The PDK used here is IHP SG13G2 with a modified .lib file: the timing, capacitance and power values were changed, while the .lef, .gds and wire RC files are unchanged. All results below are for the modified .lib, and differ from what the original PDK gives.

--- src/rtl/cpu_pkg.sv ---
// cpu_pkg: shared encodings for the 16-bit CPU controller.
package cpu_pkg;
  localparam logic [2:0] OPC_LDR = 3'b011;
  localparam logic [2:0] OPC_STR = 3'b100;
  localparam logic [2:0] OPC_ALU = 3'b101;
  localparam logic [2:0] OPC_MOV = 3'b110;
  localparam logic [2:0] OPC_HLT = 3'b111;
  localparam logic [1:0] OP_MOVR = 2'b00;
  localparam logic [1:0] OP_MOVI = 2'b10;
  localparam logic [1:0] OP_CMP  = 2'b01;
  localparam logic [1:0] OP_MVN  = 2'b11;
  localparam logic [1:0] CMD_NONE  = 2'b00;
  localparam logic [1:0] CMD_READ  = 2'b01;
  localparam logic [1:0] CMD_WRITE = 2'b10;
  localparam logic [1:0] ALU_ADD = 2'b00;
  localparam logic [1:0] ALU_SUB = 2'b01;
  localparam logic [1:0] ALU_AND = 2'b10;
  localparam logic [1:0] ALU_NOT = 2'b11;
  localparam logic [3:0] VSEL_MDATA = 4'b0001;
  localparam logic [3:0] VSEL_IMM   = 4'b0010;
  localparam logic [3:0] VSEL_PC    = 4'b0100;
  localparam logic [3:0] VSEL_C     = 4'b1000;
  typedef logic [4:0] state_t;
  localparam state_t S_IF1     = 5'd0;
  localparam state_t S_IF2     = 5'd1;
  localparam state_t S_UPD_PC  = 5'd2;
  localparam state_t S_DECODE  = 5'd3;
  localparam state_t S_WR_IMM  = 5'd4;
  localparam state_t S_GET_A   = 5'd5;
  localparam state_t S_GET_B   = 5'd6;
  localparam state_t S_EXEC    = 5'd7;
  localparam state_t S_WB      = 5'd8;
  localparam state_t S_ADDR    = 5'd9;
  localparam state_t S_LD_DAR  = 5'd10;
  localparam state_t S_MEM_RD1 = 5'd11;
  localparam state_t S_MEM_RD2 = 5'd12;
  localparam state_t S_GET_RD  = 5'd13;
  localparam state_t S_PASS_B  = 5'd14;
  localparam state_t S_MEM_WR  = 5'd15;
  localparam state_t S_HALT    = 5'd16;
endpackage

--- src/rtl/cpu_controller_instr_decoder.sv ---
// instr_decoder: splits the instruction register into fields and sign-extends immediates.
module instr_decoder (
  input  logic [15:0] ir,
  output logic [2:0]  opcode,
  output logic [1:0]  op,
  output logic [2:0]  rn,
  output logic [2:0]  rd,
  output logic [1:0]  sh,
  output logic [2:0]  rm,
  output logic [15:0] sximm8,
  output logic [15:0] sximm5
);
  assign opcode = ir[15:13];
  assign op     = ir[12:11];
  assign rn     = ir[10:8];
  assign rd     = ir[7:5];
  assign sh     = ir[4:3];
  assign rm     = ir[2:0];
  assign sximm8 = {{8{ir[7]}}, ir[7:0]};
  assign sximm5 = {{11{ir[4]}}, ir[4:0]};
endmodule

--- src/rtl/cpu_controller.sv ---
// cpu_controller: fetch/decode FSM owning PC, IR and DAR; drives all datapath controls.
module cpu_controller
  import cpu_pkg::*;
(
  input  logic        clk,
  input  logic        reset_n,
  input  logic [15:0] mdata,
  input  logic [8:0]  datapath_out,
  output logic [8:0]  mem_addr,
  output logic [1:0]  mem_cmd,
  output logic [15:0] pc,
  output logic [15:0] sximm8,
  output logic [15:0] sximm5,
  output logic [3:0]  vsel,
  output logic        asel,
  output logic        bsel,
  output logic        loada,
  output logic        loadb,
  output logic        loadc,
  output logic        loads,
  output logic [1:0]  ALUop,
  output logic [1:0]  shift,
  output logic [2:0]  readnum,
  output logic [2:0]  writenum,
  output logic        write,
  output logic        halted
);
  state_t state, next;
  logic [15:0] ir;
  logic [8:0] pc_q, dar;
  logic [2:0] opcode, rn, rd, rm;
  logic [1:0] op, sh;
  logic is_movi, is_movr, is_alu, is_cmp, is_ldr, is_str, is_mem;

  instr_decoder u_dec (
    .ir(ir), .opcode(opcode), .op(op), .rn(rn), .rd(rd), .sh(sh), .rm(rm),
    .sximm8(sximm8), .sximm5(sximm5)
  );

  assign is_movi = opcode == OPC_MOV && op == OP_MOVI;
  assign is_movr = opcode == OPC_MOV && op == OP_MOVR;
  assign is_alu  = opcode == OPC_ALU;
  assign is_cmp  = is_alu && op == OP_CMP;
  assign is_ldr  = opcode == OPC_LDR && op == 2'b00;
  assign is_str  = opcode == OPC_STR && op == 2'b00;
  assign is_mem  = is_ldr || is_str;

  always_comb begin
    next = S_HALT;
    case (state)
      S_IF1:     next = S_IF2;
      S_IF2:     next = S_UPD_PC;
      S_UPD_PC:  next = S_DECODE;
      S_DECODE:  next = is_movi ? S_WR_IMM : (is_alu || is_movr || is_mem) ? S_GET_A : S_HALT;
      S_WR_IMM:  next = S_IF1;
      S_GET_A:   next = is_mem ? S_ADDR : S_GET_B;
      S_GET_B:   next = S_EXEC;
      S_EXEC:    next = is_cmp ? S_IF1 : S_WB;
      S_WB:      next = S_IF1;
      S_ADDR:    next = S_LD_DAR;
      S_LD_DAR:  next = is_ldr ? S_MEM_RD1 : S_GET_RD;
      S_MEM_RD1: next = S_MEM_RD2;
      S_MEM_RD2: next = S_IF1;
      S_GET_RD:  next = S_PASS_B;
      S_PASS_B:  next = S_MEM_WR;
      S_MEM_WR:  next = S_IF1;
      default:   next = S_HALT;
    endcase
  end

  always_ff @(posedge clk or negedge reset_n)
    if (!reset_n) begin
      state <= S_IF1;
      pc_q  <= '0;
      ir    <= '0;
      dar   <= '0;
    end else begin
      state <= next;
      if (state == S_IF2) ir <= mdata;
      if (state == S_UPD_PC) pc_q <= pc_q + 9'd1;
      if (state == S_LD_DAR) dar <= datapath_out;
    end

  // Reset holds the FSM in IF1, so the fetch READ is masked until reset_n releases.
  assign mem_cmd  = !reset_n ? CMD_NONE :
                    (state == S_IF1 || state == S_IF2 || state == S_MEM_RD1 || state == S_MEM_RD2) ? CMD_READ :
                    state == S_MEM_WR ? CMD_WRITE : CMD_NONE;
  assign mem_addr = (state == S_MEM_RD1 || state == S_MEM_RD2 || state == S_MEM_WR) ? dar : pc_q;
  assign pc       = {7'b0, pc_q};
  assign vsel     = state == S_WR_IMM ? VSEL_IMM : state == S_MEM_RD2 ? VSEL_MDATA : VSEL_C;
  assign asel     = (state == S_EXEC && (is_movr || (is_alu && op == OP_MVN))) || state == S_PASS_B;
  assign bsel     = state == S_ADDR;
  assign loada    = state == S_GET_A;
  assign loadb    = state == S_GET_B || state == S_GET_RD;
  assign loadc    = state == S_EXEC || state == S_ADDR || state == S_PASS_B;
  assign loads    = state == S_EXEC && is_cmp;
  assign ALUop    = state == S_EXEC ? op : ALU_ADD;
  assign shift    = state == S_EXEC ? sh : 2'b00;
  assign readnum  = state == S_GET_A ? rn : state == S_GET_B ? rm : state == S_GET_RD ? rd : 3'd0;
  assign writenum = state == S_WR_IMM ? rn : (state == S_WB || state == S_MEM_RD2) ? rd : 3'd0;
  assign write    = state == S_WR_IMM || state == S_WB || state == S_MEM_RD2;
  assign halted   = state == S_HALT;
endmodule

--- config.mk ---
export PLATFORM = ihp-sg13g2
export DESIGN_NAME = cpu_controller
export DESIGN_NICKNAME = d
export VERILOG_FILES = /design/src/rtl/cpu_pkg.sv /design/src/rtl/cpu_controller_instr_decoder.sv /design/src/rtl/cpu_controller.sv
export SDC_FILE = /design/constraint.sdc
export NUM_CORES = 1
export LEC_CHECK = 0
export BUFFER_PORTS_ARGS = -buffer_cell sg13g2_buf_2
export CAP_MARGIN = 20
export CORE_MARGIN = 25
export CORE_UTILIZATION = 40
export DETAILED_ROUTE_END_ITERATION = 10
export HOLD_SLACK_MARGIN = 0.12
export LIB_FILES = /design/modified/sg13g2_stdcell_typ_1p20V_25C.lib
export PLACE_DENSITY = 0.67
export SYNTH_ARGS = -nofsm -noshare
export SYNTH_HDL_FRONTEND = slang
export SYNTH_SLANG_ARGS = --single-unit
--- constraint.sdc ---
create_clock -name clk -period 1.2 [get_ports clk]
set_input_delay 0.06 -clock clk [delete_from_list [all_inputs] [get_ports clk]]
set_output_delay 0.06 -clock clk [all_outputs]
set_load 0.03 [all_outputs]
--- ihp-sg13g2_excerpts/config.mk ---
# From ihp-sg13g2/config.mk (excerpt)
# A value set with ?= is a default, which the design's own settings replace.
export DONT_USE_CELLS += \
sg13g2_lgcp_1 \
sg13g2_sighold \
sg13g2_slgcp_1 \
sg13g2_dfrbp_2
export CORE_MARGIN ?= 17.5
export PLACE_DENSITY ?= 0.65
export MIN_ROUTING_LAYER    ?= Metal2
export MAX_ROUTING_LAYER    ?= Metal5
--- ihp-sg13g2_excerpts/tech.lef ---
# From ihp-sg13g2/lef/sg13g2_tech.lef (excerpt)
LAYER Metal1
  TYPE ROUTING ;
  DIRECTION HORIZONTAL ;
  PITCH 0.42 ;
  WIDTH 0.16 ;
END Metal1
LAYER Metal2
  TYPE ROUTING ;
  DIRECTION VERTICAL ;
  PITCH 0.48 ;
  WIDTH 0.20 ;
END Metal2
LAYER Metal3
  TYPE ROUTING ;
  DIRECTION HORIZONTAL ;
  PITCH 0.42 ;
  WIDTH 0.20 ;
END Metal3
LAYER Metal4
  TYPE ROUTING ;
  DIRECTION VERTICAL ;
  PITCH 0.48 ;
  WIDTH 0.20 ;
END Metal4
LAYER Metal5
  TYPE ROUTING ;
  DIRECTION HORIZONTAL ;
  PITCH 0.42 ;
  WIDTH 0.20 ;
END Metal5
# From ihp-sg13g2/lef/sg13g2_stdcell.lef (excerpt)
SITE CoreSite
  CLASS CORE ;
  SIZE 0.48 BY 3.78 ;
END CoreSite
--- ihp-sg13g2_excerpts/setRC.tcl ---
# From ihp-sg13g2/setRC.tcl (excerpt)
# Resistance in kohm and capacitance in pF, per um of wire. Final timing uses extracted values instead.
set_layer_rc -layer Metal2 -resistance 2.53519E-03 -capacitance 1.69121E-04
set_layer_rc -layer Metal3 -resistance 1.54329E-03 -capacitance 1.82832E-04
set_layer_rc -layer Metal4 -resistance 6.31424E-04 -capacitance 1.66454E-04
set_layer_rc -layer Metal5 -resistance 6.84051E-04 -capacitance 8.57431E-05
set_wire_rc -signal -resistance 2.07259E-03 -capacitance 1.73072E-04
set_wire_rc -clock -resistance 2.48603E-03 -capacitance 1.44812E-04
--- ihp-sg13g2_excerpts/modified/cells.lib ---
/* modified .lib (not the original values) */
/* Excerpt of the modified library that the flow read. Cells: for some kinds of gate, the type with
   the most instances after synthesis of run 1. Some cells of the worst setup path after layout of
   run 1 are included. Some of that path's arcs have their delay table, with only the index points
   near the path's slews and loads. Where several tables fit an arc's edges, the slowest sets its
   delay; tables that set no delay on this path are left out. Further tables are examples, with
   their first few index points only. Everything else is left out. */
/* /design/modified/sg13g2_stdcell_typ_1p20V_25C.lib (modified) */
library (sg13g2_stdcell_typ_1p20V_25C) {
  delay_model : table_lookup;
  capacitive_load_unit (1,pf);
  leakage_power_unit : "1pW";
  time_unit : "1ns";
  voltage_unit : "1V";
  nom_voltage : 1.2;
  power_lut_template (POWER_7x7ds1) {
    variable_1 : input_transition_time;
    variable_2 : total_output_net_capacitance;
  }
  lu_table_template (TIMING_DELAY_7x7ds1) {
    variable_1 : input_net_transition;
    variable_2 : total_output_net_capacitance;
  }
  power_lut_template (passive_POWER_7x1ds1) {
    variable_1 : input_transition_time;
  }
  cell (sg13g2_a22oi_1) {
    area : 10.8486;
    cell_leakage_power : 259.678;
    pin (Y) {
      direction : "output";
      function : "!((A1*A2)+(B1*B2))";
      timing () {
        related_pin : "A1";
        timing_sense : negative_unate;
        timing_type : combinational;
        cell_rise (TIMING_DELAY_7x7ds1) {
          index_1 ("0.0186, 0.0966, 0.174");
          index_2 ("0.001, 0.0234, 0.039");
          values ( \
            "0.0567791, 0.194827, 0.289528", \
            "0.0861294, 0.229799, 0.324891", \
            "0.103583, 0.258908, 0.354851" \
          );
        }
      }
    }
    pin (A1) {
      direction : "input";
      capacitance : 0.00350708;
      rise_capacitance : 0.00348104;
      fall_capacitance : 0.00353311;
    }
    pin (A2) {
      direction : "input";
      capacitance : 0.00349813;
      rise_capacitance : 0.00355618;
      fall_capacitance : 0.00344009;
    }
    pin (B1) {
      direction : "input";
      capacitance : 0.00343279;
      rise_capacitance : 0.00358781;
      fall_capacitance : 0.00327779;
    }
    pin (B2) {
      direction : "input";
      capacitance : 0.00340739;
      rise_capacitance : 0.00347903;
      fall_capacitance : 0.00333576;
    }
  }
  cell (sg13g2_and2_1) {
    area : 9.072;
    cell_leakage_power : 346.777;
    pin (X) {
      direction : "output";
      function : "(A*B)";
      timing () {
        related_pin : "A";
        timing_sense : positive_unate;
        timing_type : combinational;
        cell_rise (TIMING_DELAY_7x7ds1) {
          index_1 ("0.0186, 0.0966");
          index_2 ("0.001, 0.0234");
          values ( \
            "0.0450823, 0.0918558", \
            "0.0669713, 0.114407" \
          );
        }
      }
    }
    pin (A) {
      direction : "input";
      capacitance : 0.00361044;
      rise_capacitance : 0.00361301;
      fall_capacitance : 0.00360785;
    }
    pin (B) {
      direction : "input";
      capacitance : 0.00360129;
      rise_capacitance : 0.00367709;
      fall_capacitance : 0.00352549;
    }
  }
  cell (sg13g2_buf_1) {
    area : 7.2576;
    cell_leakage_power : 250.42;
    pin (X) {
      direction : "output";
      function : "A";
      internal_power () {
        related_pin : "A";
        rise_power (POWER_7x7ds1) {
          index_1 ("0.0186, 0.0966");
          index_2 ("0.001, 0.0234");
          values ( \
            "0.00502869, 0.00538949", \
            "0.00478988, 0.00508562" \
          );
        }
      }
    }
    pin (A) {
      direction : "input";
      capacitance : 0.0026708;
      rise_capacitance : 0.00270542;
      fall_capacitance : 0.00263618;
    }
  }
  cell (sg13g2_buf_2) {
    area : 9.072;
    pin (X) {
      direction : "output";
      function : "A";
      timing () {
        related_pin : "A";
        timing_sense : positive_unate;
        timing_type : combinational;
        cell_rise (TIMING_DELAY_7x7ds1) {
          index_1 ("0.0186, 0.0966, 0.174, 0.3294");
          index_2 ("0.001, 0.0468, 0.078");
          values ( \
            "0.0420512, 0.0946515, 0.127475", \
            "0.0701313, 0.123542, 0.15633", \
            "0.0882998, 0.142822, 0.17566", \
            "0.114594, 0.172288, 0.204591" \
          );
        }
        cell_fall (TIMING_DELAY_7x7ds1) {
          index_1 ("0.0966, 0.174");
          index_2 ("0.0468, 0.078");
          values ( \
            "0.120112, 0.146529", \
            "0.13943, 0.165962" \
          );
        }
      }
    }
    pin (A) {
      direction : "input";
      capacitance : 0.00309073;
      rise_capacitance : 0.00314234;
      fall_capacitance : 0.00303911;
    }
  }
  cell (sg13g2_dfrbpq_1) {
    area : 48.9888;
    cell_leakage_power : 1066.98;
    pin (Q) {
      direction : "output";
      function : "IQ";
      timing () {
        related_pin : "CLK";
        timing_sense : non_unate;
        timing_type : rising_edge;
        cell_rise (TIMING_DELAY_7x7ds1) {
          index_1 ("0.0186, 0.0966");
          index_2 ("0.001, 0.0234, 0.039");
          values ( \
            "0.117234, 0.166167, 0.198654", \
            "0.145412, 0.194776, 0.227351" \
          );
        }
      }
    }
    pin (CLK) {
      direction : "input";
      capacitance : 0.00340671;
      rise_capacitance : 0.0036523;
      fall_capacitance : 0.00312018;
      internal_power () {
        rise_power (passive_POWER_7x1ds1) {
          index_1 ("0.0186, 0.0966");
          values ( \
            "0.0154655, 0.0149247" \
          );
        }
      }
    }
    pin (D) {
      direction : "input";
      capacitance : 0.00174613;
      rise_capacitance : 0.00173372;
      fall_capacitance : 0.00175856;
    }
    pin (RESET_B) {
      direction : "input";
      capacitance : 0.00625659;
      rise_capacitance : 0.00626881;
      fall_capacitance : 0.00624641;
    }
    ff (IQ,IQN) {
      clear : "RESET_B'";
      clocked_on : "CLK";
      next_state : "D";
    }
  }
  cell (sg13g2_inv_1) {
    area : 5.4432;
    cell_leakage_power : 148.688;
    pin (Y) {
      direction : "output";
      function : "!(A)";
      timing () {
        related_pin : "A";
        timing_sense : negative_unate;
        timing_type : combinational;
        cell_rise (TIMING_DELAY_7x7ds1) {
          index_1 ("0.0186, 0.0966");
          index_2 ("0.001, 0.0234");
          values ( \
            "0.0261172, 0.107819", \
            "0.0505884, 0.161771" \
          );
        }
      }
    }
    pin (A) {
      direction : "input";
      capacitance : 0.00378503;
      rise_capacitance : 0.00385334;
      fall_capacitance : 0.00371674;
    }
  }
  cell (sg13g2_mux2_1) {
    area : 18.144;
    cell_leakage_power : 699.603;
    pin (X) {
      direction : "output";
      function : "(!S*A0)+(S*A1)";
      timing () {
        related_pin : "S";
        timing_sense : negative_unate;
        timing_type : combinational;
        when : "(A0 * !A1)";
        cell_rise (TIMING_DELAY_7x7ds1) {
          index_1 ("0.0186, 0.0966");
          index_2 ("0.001, 0.0234");
          values ( \
            "0.0866715, 0.138603", \
            "0.111647, 0.163657" \
          );
        }
      }
      internal_power () {
        related_pin : "S";
        rise_power (POWER_7x7ds1) {
          index_1 ("0.0186, 0.0966, 0.174");
          index_2 ("0.001, 0.0234");
          values ( \
            "0.008986, 0.0093628", \
            "0.00889558, 0.00925326", \
            "0.00886469, 0.00915228" \
          );
        }
      }
    }
    pin (A0) {
      direction : "input";
      capacitance : 0.00278055;
      rise_capacitance : 0.00282301;
      fall_capacitance : 0.00273808;
    }
    pin (A1) {
      direction : "input";
      capacitance : 0.00288461;
      rise_capacitance : 0.0029269;
      fall_capacitance : 0.00284232;
    }
    pin (S) {
      direction : "input";
      capacitance : 0.00505031;
      rise_capacitance : 0.00509659;
      fall_capacitance : 0.00500403;
    }
  }
  cell (sg13g2_nand3_1) {
    area : 9.072;
    cell_leakage_power : 155.189;
    pin (Y) {
      direction : "output";
      function : "!(A*B*C)";
      timing () {
        related_pin : "C";
        timing_sense : negative_unate;
        timing_type : combinational;
        cell_fall (TIMING_DELAY_7x7ds1) {
          index_1 ("0.0186, 0.0966, 0.174, 0.3294");
          index_2 ("0.001, 0.0234, 0.039");
          values ( \
            "0.0417203, 0.140534, 0.208373", \
            "0.0605118, 0.163347, 0.231549", \
            "0.072919, 0.182634, 0.251735", \
            "0.0899718, 0.215663, 0.288745" \
          );
        }
      }
    }
    pin (A) {
      direction : "input";
      capacitance : 0.00336933;
      rise_capacitance : 0.00341142;
      fall_capacitance : 0.00332725;
    }
    pin (B) {
      direction : "input";
      capacitance : 0.0035211;
      rise_capacitance : 0.00364444;
      fall_capacitance : 0.00339776;
    }
    pin (C) {
      direction : "input";
      capacitance : 0.00348563;
      rise_capacitance : 0.00362729;
      fall_capacitance : 0.00334397;
    }
  }
  cell (sg13g2_nor2_1) {
    area : 7.2576;
    cell_leakage_power : 145.116;
    pin (Y) {
      direction : "output";
      function : "!(A+B)";
      timing () {
        related_pin : "A";
        timing_sense : negative_unate;
        timing_type : combinational;
        cell_rise (TIMING_DELAY_7x7ds1) {
          index_1 ("0.0186, 0.0966, 0.174");
          index_2 ("0.001, 0.0234");
          values ( \
            "0.0465622, 0.191938", \
            "0.0728278, 0.226484", \
            "0.0870995, 0.256628" \
          );
        }
      }
    }
    pin (A) {
      direction : "input";
      capacitance : 0.00434817;
      rise_capacitance : 0.00430742;
      fall_capacitance : 0.00438893;
    }
    pin (B) {
      direction : "input";
      capacitance : 0.00417426;
      rise_capacitance : 0.00427966;
      fall_capacitance : 0.00406884;
    }
  }
  cell (sg13g2_o21ai_1) {
    area : 9.072;
    cell_leakage_power : 229.218;
    pin (Y) {
      direction : "output";
      function : "!((A1+A2)*B1)";
      timing () {
        related_pin : "B1";
        timing_sense : negative_unate;
        timing_type : combinational;
        when : "(!A1 * A2)";
        cell_rise (TIMING_DELAY_7x7ds1) {
          index_1 ("0.0186, 0.0966");
          index_2 ("0.001, 0.0234");
          values ( \
            "0.0296188, 0.117365", \
            "0.056491, 0.166399" \
          );
        }
      }
    }
    pin (A1) {
      direction : "input";
      capacitance : 0.00438302;
      rise_capacitance : 0.00450343;
      fall_capacitance : 0.0042626;
    }
    pin (A2) {
      direction : "input";
      capacitance : 0.00434278;
      rise_capacitance : 0.0045858;
      fall_capacitance : 0.00409976;
    }
    pin (B1) {
      direction : "input";
      capacitance : 0.00417252;
      rise_capacitance : 0.00428951;
      fall_capacitance : 0.00405553;
    }
  }
  cell (sg13g2_or2_1) {
    area : 9.072;
    cell_leakage_power : 155.108;
    pin (X) {
      direction : "output";
      function : "(A+B)";
      timing () {
        related_pin : "A";
        timing_sense : positive_unate;
        timing_type : combinational;
        cell_rise (TIMING_DELAY_7x7ds1) {
          index_1 ("0.0186, 0.0966, 0.174");
          index_2 ("0.001, 0.0234");
          values ( \
            "0.0434024, 0.0942026", \
            "0.0720184, 0.123222", \
            "0.0904727, 0.142345" \
          );
        }
      }
    }
    pin (A) {
      direction : "input";
      capacitance : 0.00288844;
      rise_capacitance : 0.00287738;
      fall_capacitance : 0.00289948;
    }
    pin (B) {
      direction : "input";
      capacitance : 0.00268763;
      rise_capacitance : 0.00274828;
      fall_capacitance : 0.00262697;
    }
  }
  cell (sg13g2_tielo) {
    area : 7.2576;
    cell_leakage_power : 111.068;
    pin (L_LO) {
      direction : "output";
      function : "0";
    }
  }
  cell (sg13g2_xnor2_1) {
    area : 14.5152;
    cell_leakage_power : 297.994;
    pin (Y) {
      direction : "output";
      function : "!(A^B)";
      timing () {
        related_pin : "A";
        timing_sense : non_unate;
        timing_type : combinational;
        cell_rise (TIMING_DELAY_7x7ds1) {
          index_1 ("0.0186, 0.0966");
          index_2 ("0.001, 0.0234, 0.039");
          values ( \
            "0.0369893, 0.126762, 0.187916", \
            "0.0557177, 0.148636, 0.210038" \
          );
        }
      }
    }
    pin (A) {
      direction : "input";
      capacitance : 0.00663371;
      rise_capacitance : 0.00667288;
      fall_capacitance : 0.00659455;
    }
    pin (B) {
      direction : "input";
      capacitance : 0.00600421;
      rise_capacitance : 0.00602934;
      fall_capacitance : 0.00597907;
    }
  }
}
(results with the modified .lib)
## Use of the excerpt's cells after synthesis of run 1

Cells by type:

| cell | number | area (um2) |
|---|---|---|
| buf_1 | 46 | 333.8 |
| dfrbpq_1 | 39 | 1910.6 |
| mux2_1 | 34 | 616.9 |
| nand3_1 | 15 | 136.1 |
| nor2_1 | 13 | 94.3 |
| a22oi_1 | 11 | 119.3 |
| xnor2_1 | 9 | 130.6 |
| and2_1 | 8 | 72.6 |
| o21ai_1 | 7 | 63.5 |
| inv_1 | 5 | 27.2 |
| or2_1 | 3 | 27.2 |
| buf_2 | 2 | 18.1 |
| tielo | 1 | 7.3 |
| types not in the excerpt (22) | 70 | 733.0 |
| total | 263 | 4290.6 |

## Cell delays on the worst setup path of the routed design of run 1

Loads are pin plus wire capacitance. Wire resistance can move a delay away from a plain table lookup.

- Path type: flip-flop to output port
- Launch clock arrival: 0.1700 ns

Arc by arc:

| cell | timing arc | edges | wire delay to the input (ns) | input transition (ns) | fanout | output load (pF) | arc delay (ns) |
|---|---|---|---|---|---|---|---|
| dfrbpq_1 | CLK to Q | rise to rise | 0.0000 | 0.0360 | 7 | 0.0350 | 0.1967 |
| buf_2 | A to X | rise to rise | 0.0002 | 0.1105 | 8 | 0.0372 | 0.1155 |
| nand2_1 | B to Y | rise to fall | 0.0002 | 0.0645 | 2 | 0.0100 | 0.0656 |
| o21ai_1 | B1 to Y | fall to rise | 0.0001 | 0.0533 | 1 | 0.0051 | 0.0593 |
| nand3_1 | C to Y | rise to fall | 0.0000 | 0.1004 | 2 | 0.0132 | 0.1172 |
| buf_2 | A to X | fall to fall | 0.0002 | 0.1025 | 8 | 0.0494 | 0.1233 |
| mux2_1 | S to X | fall to rise | 0.0010 | 0.0640 | 1 | 0.0044 | 0.1090 |
| buf_2 | A to X | rise to rise | 0.0000 | 0.0290 | 1 | 0.0360 | 0.0856 |

- Arrival time: 1.0446 ns
- Data required time: 1.1400 ns
- Slack: 0.0954 ns

(results with the modified .lib)
==> run metrics, run 1 <==
status=finished clean; die area=roughly 24,000 um2; CTS Buf Count=9; antenna violations before repair=0; htree depth=3; setup TNS=0 ns; final setup violation count=0; CTS Buffer Depth=2; drt wl/cell=28.4 um; violation count after the first detailed-route iteration=between 100 and 150; nets=between 400 and 500; Final Hold Fails=0; Via density=5.69; Worst Tran Pin Value=0.282 ns; top-count cell post-synth=buf_1; post-route ant nets=0; FF-to-FF path depth=4; dpl hpwl=between 8 and 9 mm; Yosys Warn Count=1; top post-synthesis cells by area=dfrbpq_1 45%, mux2_1 14%, buf_1 7.8%; Worst-path clk slew=~0.04 ns; Yosys top cell by area=dfrbpq_1; Core Area=~10,000 um2; proportion of layout cells with a drive suffix above 1=0.327; Layout Cells excl Fill=around 380; fin area=5640 um2; leak pwr=676 nW; clock root buffer=buf_4; largest net degree at the start of global routing=9; router iterations before antenna repair=5; Tap Count=0; final wirelength=between 10 and 15 mm; DRC Markers=0; crit end category=output port; GRT overflow=0; relative slew slack=0.888; crit path DAT=1.04 ns; gpl congestion=0.572; via count=around 2,200; synth cell count leaders=46 x buf_1, 39 x dfrbpq_1, 34 x mux2_1; Pwr Density=1000 nW/um2; Reg-to-Reg End=ir[12]$_DFFE_PN0P_; post-CTS setup buffers=0; dpl cells=about 350; max-cap violations=0; Syn Inst Count=263; I/O Buffers=between 90 and 100; Synth top area share=0.445; vias in the first global route=2,252; GR Util All Layers=0.0608; Hold Crit Class=flop to flop; Post-Synthesis Cell Area=approximately 4300 um2; Max Freq=approximately 0.9 GHz; TritonCTS clock tree=done; Die Height=roughly 150 um; CP Capture Point=mem_addr[4]; Setup CP Type=flop to output port; Required @ worst endpoint=approximately 1.1 ns; Clock Skew=between 0.006 and 0.007 ns; prevailing post-synth register cell=dfrbpq_1; maximum net fanout on the critical path=8; Synth cell types=35; die width=154 um; number of I/O pins=around 110; n_diodes=0; syn avg cell area=16.3 um2; Area growth, synth to finish=31.5%; Slew Viols, Final=0; Critical Path Source=state[1]$_DFF_PN0_; Setup crit start kind=flop; Rows=27; starting density of the core=0.409; Seq/Total Area, Yosys=0.445; Worst R2R Setup Slack=approximately 0.21 ns; RSZ-0062 raised after global routing=false; first-pass GRT wire length=15.9 mm; final worst-path cycle share=0.921; Metal3 WL post-DR=5.18 mm; Metal2 wire length=about 5.4 mm; Tmin final=around 1.1 ns; FF-to-FF Start=state[2]$_DFF_PN0_; Yosys reg bits=39; max-fanout violation count=0; Sink Count=39; DR WL Metal4=around 290 um; clock latency on the worst-skew pair=0.17 ns; Placed Area=~5000 um2; peak supply drop=approximately 10 mV
==> power breakdown <==
| group | internal, mW | total (mW) | switching [mW] |
|---|---|---|---|
| Sequential | 3.06 | 3.32 | 0.267 |
| Combinational | 0.662 | 1.76 | 1.10 |
| Clock | 0.246 | 0.575 | 0.329 |
==> cells in the final DEF (no fill, tap or decap) <==
cell type,count
xnor2_1,9
dfrbpq_1,39
nand4_1,7
inv_1,6
or2_1,3
nand3b_1,4
o21ai_1,7
nor2b_1,8
tielo,8
and2_1,8
xor2_1,1
a21o_1,5
a22oi_1,11
buf_4,10
nor2b_2,2
or2_2,1
nand2_2,1
a21oi_1,4
nand2b_1,2
nor4_1,4
nor3_1,3
dlygate4sd3_1,26
buf_2,103
nor4_2,1
nand3_1,15
and4_1,1
nor3_2,2
buf_1,23
nand2_1,14
nor2_1,13
nor2_2,1
and3_1,1
a221oi_1,1
nand2b_2,3
mux2_1,34
inv_2,1
==> worst min-delay path by stage <==
stage / start / end / slack, ns / cells past startpoint
after floorplan: reset_n / dar[0]$_DFFE_PN0P_ / 0.13 / 0
after global placement: mdata[11] / ir[11]$_DFFE_PN0P_ / 0.20 / 2
after detailed placement: datapath_out[1] / dar[1]$_DFFE_PN0P_ / 0.20 / 2
after CTS: pc_q[7]$_DFFE_PN0P_ / pc_q[7]$_DFFE_PN0P_ / 0.23 / 1
after global routing: pc_q[7]$_DFFE_PN0P_ / pc_q[7]$_DFFE_PN0P_ / 0.24 / 1
final: pc_q[7]$_DFFE_PN0P_ / pc_q[7]$_DFFE_PN0P_ / 0.22 / 1
==> kinds of logic (layout without fill, tap and decap cells) <==
| logic type | after synthesis | count (layout) | synth area share |
|---|---|---|---|
| simple gates | 94 | 94 | 0.204 |
| buf+inv | 57 | 169 | 0.102 |
| flops | 39 | 39 | 0.445 |
| mux | 34 | 34 | 0.144 |
| compound gates | 28 | 28 | 0.0693 |
| xor+xnor | 10 | 10 | 0.0338 |
| other cells | 1 | 8 | 0.00169 |
==> layout make-up <==
cell class	instances	area, um2
Tie cell	8	58.1
Multi-Input combinational cell	166	1960
Clock buffer	9	131
Sequential cell	39	1910
Fill cell	589	4840
Timing Repair Buffer	153	1540
Inverter	6	34.5
Clock inverter	1	5.44
==> metrics by stage <==
stage	setup slack, ns	total power [mW]	util	hold slack (ns)
5_1_grt	0.0134	5.89	0.538	0.243
3_3_place_gp	0.205	5.04	0.481	0.202
4_1_cts	0.00694	5.69	0.535	0.227
3_5_place_dp	0.190	5.07	0.481	0.203
2_1_floorplan	0.219	4.59	-	0.133
6_report	0.0954	5.66	0.538	0.224
==> layer usage <==
| layer | share of wire | vias up | global-route usage |
|---|---|---|---|
| Metal1 | - | 1140 | - |
| Metal2 | 0.50 | 972 | 0.143 |
| Metal3 | 0.48 | 58 | 0.104 |
| Metal4 | 0.026 | 3 | 0 |
| Metal5 | 0.00064 | - | 0 |
==> state kept, by name, summed over array words and instances (netlist names) <==
signal,cells
dar,9
ir,16
pc_q,9
state,5
==> worst max-delay path, stage by stage (launching register included) <==
cell and delay, ns:
dfrbpq_1 0.20, buf_2 0.12, nand2_1 0.07, o21ai_1 0.06, nand3_1 0.12, buf_2 0.12
mux2_1 0.11, buf_2 0.09
==> timing repair <==
| item | CTS | global route |
|---|---|---|
| endpoints found under the setup margin | 0 | 18 |
| resized for setup | 0 | 8 |
| hold buffers | 26 | 0 |
| hold endpoints to repair | 26 | 0 |
(Power assumes the default switching activity.)
==> run 2: changes to the inputs <==
Settings changed: CAP_MARGIN 20 to 10.
Clock period 1.2 ns to 1.45 ns, I/O delays scaled along.
(results with the modified .lib)
==> run 2 against run 1 <==
Compared with the run above:
- count of clock-buffer cells in the layout unchanged
- combinational power down 18%
- cell count fell by 0.79%
- non-clock buffer count decreased by 3
- global-route usage is 0.11 points higher
- sequential share of layout area is 0.40 points higher
- routed wire length up 0.68%
- cell area is 1.2% lower
- worst setup slack improved by 0.083 ns
- sequential power shrank 17%
- clock skew is 0.0030 ns lower
- die area is the same
==> run metrics, run 2 (synthesized netlist as in run 1, its figures left out) <==
router iterations before antenna repair=4; htree depth=3; maximum net fanout on the critical path=6; max-cap violations=0; Rows=27; relative slew slack=0.861; final wirelength=around 11 mm; crit end category=output port; number of I/O pins=108; Hold Crit Class=flop to flop; Sink Count=39; status=finished clean; final worst-path cycle share=0.877; peak supply drop=roughly 22 mV; Clock Skew=0.00340 ns; die area=about 24,000 um2; Slew Viols, Final=0; Required @ worst endpoint=roughly 1.4 ns; Top reg by flops=ir; max reg flops=16; Die Height=about 150 um; TritonCTS clock tree=done; proportion of layout cells with a drive suffix above 1=0.303; first-pass GRT wire length=between 15 and 20 mm; GR Util All Layers=0.0619; Core Area=between 10,000 and 15,000 um2; DR WL Metal4=approximately 190 um; GRT overflow=0; Area growth, synth to finish=30.0%; dpl hpwl=around 8.6 mm; Metal3 WL post-DR=5.15 mm; violation count after the first detailed-route iteration=98; via count=2,167; gpl congestion=about 0.58; n_diodes=0; setup TNS=0 ns; DRC Markers=0; commonest non-fill, non-tap cell in the layout=buf_2; clock latency on the worst-skew pair=between 0.15 and 0.2 ns; Tmin final=about 1.3 ns; Setup CP Type=flop to output port; Final Hold Fails=0; Pwr Density=approximately 840 nW/um2; CTS Buf Count=9; Metal2 wire length=approximately 5.6 mm; dpl cells=343; post-route ant nets=0; crit path DAT=1.20 ns; drt wl/cell=28.8 um; CTS Buffer Depth=2; antenna violations before repair=0; Layout Cells excl Fill=between 300 and 400; I/O Buffers=99; clock root buffer=buf_4; Largest regs=ir: 16 flops, dar: 9 flops, pc_q: 9 flops; max-fanout violation count=0; die width=around 150 um; starting density of the core=0.409; Setup crit start kind=flop; Worst-path clk slew=0.03 ns; final setup violation count=0; Tap Count=0; Worst Tran Pin Value=0.348 ns; Via density=5.72; RSZ-0062 raised after global routing=false; vias in the first global route=2,255; nets=slightly above 400; largest net degree at the start of global routing=9; leak pwr=around 680 nW; most frequent cells in the layout=99 x buf_2, 39 x dfrbpq_1, 34 x mux2_1; Max Freq=0.787 GHz
==> run 2: cell count changes in the layout (fill, tap and decap cells not counted), sizes merged <==
cell / change
buf: -3
==> run 2: layout make-up <==
| type | count | area [um2] |
|---|---|---|
| clock buffer | 9 | 131 |
| clock inverter | 1 | 5.44 |
| sequential | 39 | 1910 |
| multi-input combinational | 166 | 1930 |
| fill | 602 | 4910 |
| timing repair buffer | 150 | 1500 |
| inverter | 6 | 34.5 |
| tie | 8 | 58.1 |
==> run 2: worst paths after layout <==
kind	from	to	slack [ns]	depth (start not counted)
hold reg to reg	pc_q[8]$_DFFE_PN0P_	pc_q[8]$_DFFE_PN0P_	0.22	1
hold / removal	pc_q[8]$_DFFE_PN0P_	pc_q[8]$_DFFE_PN0P_	0.22	1
min in group asynchronous	reset_n	ir[13]$_DFFE_PN0P_	0.37	2
setup reg to reg	state[1]$_DFF_PN0_	dar[2]$_DFFE_PN0P_	0.35	6
max in group asynchronous	reset_n	ir[1]$_DFFE_PN0P_	0.65	4
setup / recovery	state[2]$_DFF_PN0_	readnum[2]	0.18	7
==> run 2: report_power, final <==
| group | internal (mW) | total, mW | switching (mW) |
|---|---|---|---|
| combinational | 0.540 | 1.45 | 0.913 |
| clock | 0.203 | 0.463 | 0.260 |
| sequential | 2.53 | 2.75 | 0.216 |
| total | 3.27 | 4.66 | 1.39 |
==> run 2: critical path, stage by stage (launching register included) <==
cell and delay, ns:
dfrbpq_1 0.18, buf_1 0.13, nor2b_2 0.19, nand3_1 0.14
inv_1 0.16, a22oi_1 0.11, nand2_1 0.04, buf_2 0.09
==> run 2: metal layers <==
layer,up-vias,track usage,share of wire
Metal5,-,0,0
Metal2,999,0.148,0.51
Metal3,38,0.104,0.47
Metal4,0,0,0.017
Metal1,1130,-,-
==> run 2: what timing repair did <==
item,in CTS,in global routing
setup buffers,0,0
hold endpoints to repair,29,0
hold buffers,26,0
gates resized for setup,0,0
==> run 2: stage by stage <==
step	instance area (um2)	worst slack (ns)	power [mW]	hold slack, ns	util
floorplan	4340	0.457	3.80	0.145	-
global placement	5020	0.375	4.17	0.214	0.479
detailed placement	5020	0.380	4.19	0.216	0.479
CTS	5580	0.165	4.69	0.224	0.532
global route	5580	0.0392	4.86	0.226	0.532
finish	5580	0.179	4.66	0.220	0.532
==> run 3: changes to the inputs <==
Settings changed: CELL_PAD_IN_SITES_DETAIL_PLACEMENT set to 2, CELL_PAD_IN_SITES_GLOBAL_PLACEMENT set to 2, CORE_UTILIZATION 40 to 33, PLACE_DENSITY 0.67 to unset, PLACE_DENSITY_LB_ADDON set to 0.1.
(results with the modified .lib)
==> run 3 against run 2 <==
Compared with the run above:
- count of clock-buffer cells in the layout unchanged
- total power increased by 0.81%
- highest routed layer unchanged
- die area increased by 14%
- largest cell class unchanged
- critical path type unchanged
- worst hold slack improved by 0.0079 ns
- combinational power about the same
- clock skew increased by 0.0040 ns
- critical path depth unchanged
- non-clock buffer count increased by 2
- cell area increased by 0.33%
==> run metrics, run 3 (synthesized netlist as in run 1, its figures left out) <==
max reg flops=16; peak supply drop=just under 9 mV; crit path DAT=around 1.2 ns; Largest regs=ir: 16 flops, dar: 9 flops, pc_q: 9 flops; Metal3 WL post-DR=5.16 mm; Metal2 wire length=around 7.3 mm; Final Hold Fails=0; final worst-path cycle share=0.887; Post-CTS Hold Buffers=26; DRC Markers=0; proportion of layout cells with a drive suffix above 1=0.307; nets=409; Setup crit start kind=flop; Tmin final=between 1 and 1.5 ns; Max Freq=~0.78 GHz; post-route ant nets=0; max-fanout violation count=0; Top reg by flops=ir; area of the multi-input gates=between 1500 and 2000 um2; dpl hpwl=between 10 and 15 mm; starting density of the core=0.346; n_diodes=0; post-CTS sizing=0; Worst-path clk slew=around 0.030 ns; die width=between 150 and 200 um; Worst R2R Setup Slack=0.36 ns; Die Height=between 150 and 200 um; router iterations before antenna repair=4; max-cap violations=0; Core Area=approximately 12,000 um2; Setup CP Type=flop to output port; Worst Tran Pin Value=0.378 ns; crit end category=output port; leak pwr=~900 nW; relative slew slack=0.849; GR Util All Layers=0.0632; clock root buffer=buf_4; Critical Path Source=state[0]$_DFF_PN0_; Sink Count=39; setup TNS=0 ns; number of I/O pins=between 100 and 150; Clock Skew=between 0.007 and 0.008 ns; RSZ-0062 raised after global routing=false; final wirelength=about 12 mm; maximum net fanout on the critical path=8; Reg-to-Reg End=pc_q[8]$_DFFE_PN0P_; final core occ=0.451; uppermost routed layer=Metal4; FF-to-FF Start=state[0]$_DFF_PN0_; fillers=816; first-pass GRT wire length=18.4 mm; Slew Viols, Final=0; Hold Crit Class=flop to flop; TritonCTS clock tree=done; Required @ worst endpoint=between 1 and 1.5 ns; Hold Slack=approximately 0.23 ns; drt wl/cell=32.7 um; post-CTS setup buffers=0; Area growth, synth to finish=30.4%; FF-to-FF path depth=5; largest net degree at the start of global routing=9; violation count after the first detailed-route iteration=96; dpl cells=345; DR WL Metal4=between 15 and 20 um; via count=2,157; status=finished clean; Rows=29; Pwr Density=840 nW/um2; commonest non-fill, non-tap cell in the layout=buf_2; vias in the first global route=between 2,000 and 2,500; GRT overflow=0; die area=around 27,000 um2; most frequent cells in the layout=101 x buf_2, 39 x dfrbpq_1, 34 x mux2_1; Tap Count=0; htree depth=3; Via density=around 5.7; Layout Cells excl Fill=~380; I/O Buffers=99; Tot Pwr=4.70 mW; CTS Buf Count=9; register area=between 1500 and 2000 um2; gpl congestion=0.527; final setup violation count=0; CP Capture Point=readnum[1]; clock latency on the worst-skew pair=0.17 ns; antenna violations before repair=0; CTS Buffer Depth=2
run 3: how the worst min path moves through the flow:
| stage | from | endpoint | slack [ns] | cells past startpoint |
|---|---|---|---|---|
| after detailed placement | mdata[12] | ir[12]$_DFFE_PN0P_ | 0.22 | 2 |
| after global placement | state[4]$_DFF_PN0_ | state[0]$_DFF_PN0_ | 0.21 | 1 |
| after floorplan | reset_n | dar[0]$_DFFE_PN0P_ | 0.15 | 0 |
| final | pc_q[8]$_DFFE_PN0P_ | pc_q[8]$_DFFE_PN0P_ | 0.23 | 1 |
| after CTS | pc_q[8]$_DFFE_PN0P_ | pc_q[8]$_DFFE_PN0P_ | 0.23 | 1 |
| after global routing | pc_q[8]$_DFFE_PN0P_ | pc_q[8]$_DFFE_PN0P_ | 0.23 | 1 |
run 3: report_power, final:
group          internal, mW  total [mW]  switching, mW
Clock                 0.204       0.486          0.282
Sequential             2.53        2.75          0.218
Combinational         0.541        1.47          0.926
run 3: per-stage QoR:
stage | setup slack, ns | cell area [um2]
3_3_place_gp | 0.369 | 5030
3_5_place_dp | 0.351 | 5030
4_1_cts | 0.152 | 5600
6_report | 0.163 | 5600
5_1_grt | 0.0574 | 5600
2_1_floorplan | 0.457 | 4340
run 3: metal layers:
| layer | track usage | up-vias |
|---|---|---|
| Metal3 | 0.0910 | 7 |
| Metal4 | 0 | 0 |
| Metal1 | - | 1132 |
| Metal5 | 0 | - |
| Metal2 | 0.171 | 1018 |
run 3: layout make-up:
cell class | count | share of cell area
multi-input combinational | 166 | 0.346
inverter | 6 | 0.00616
sequential | 39 | 0.341
timing repair buffer | 152 | 0.272
clock inverter | 1 | 0.000973
tie | 8 | 0.0104
clock buffer | 9 | 0.0233
run 3: critical path: stages, from the launching register on:
cell and delay [ns]:
dfrbpq_1 0.16, buf_1 0.13, nor2b_1 0.21, nand3_1 0.14, inv_1 0.15, a22oi_1 0.12
nand2_1 0.04, buf_2 0.09
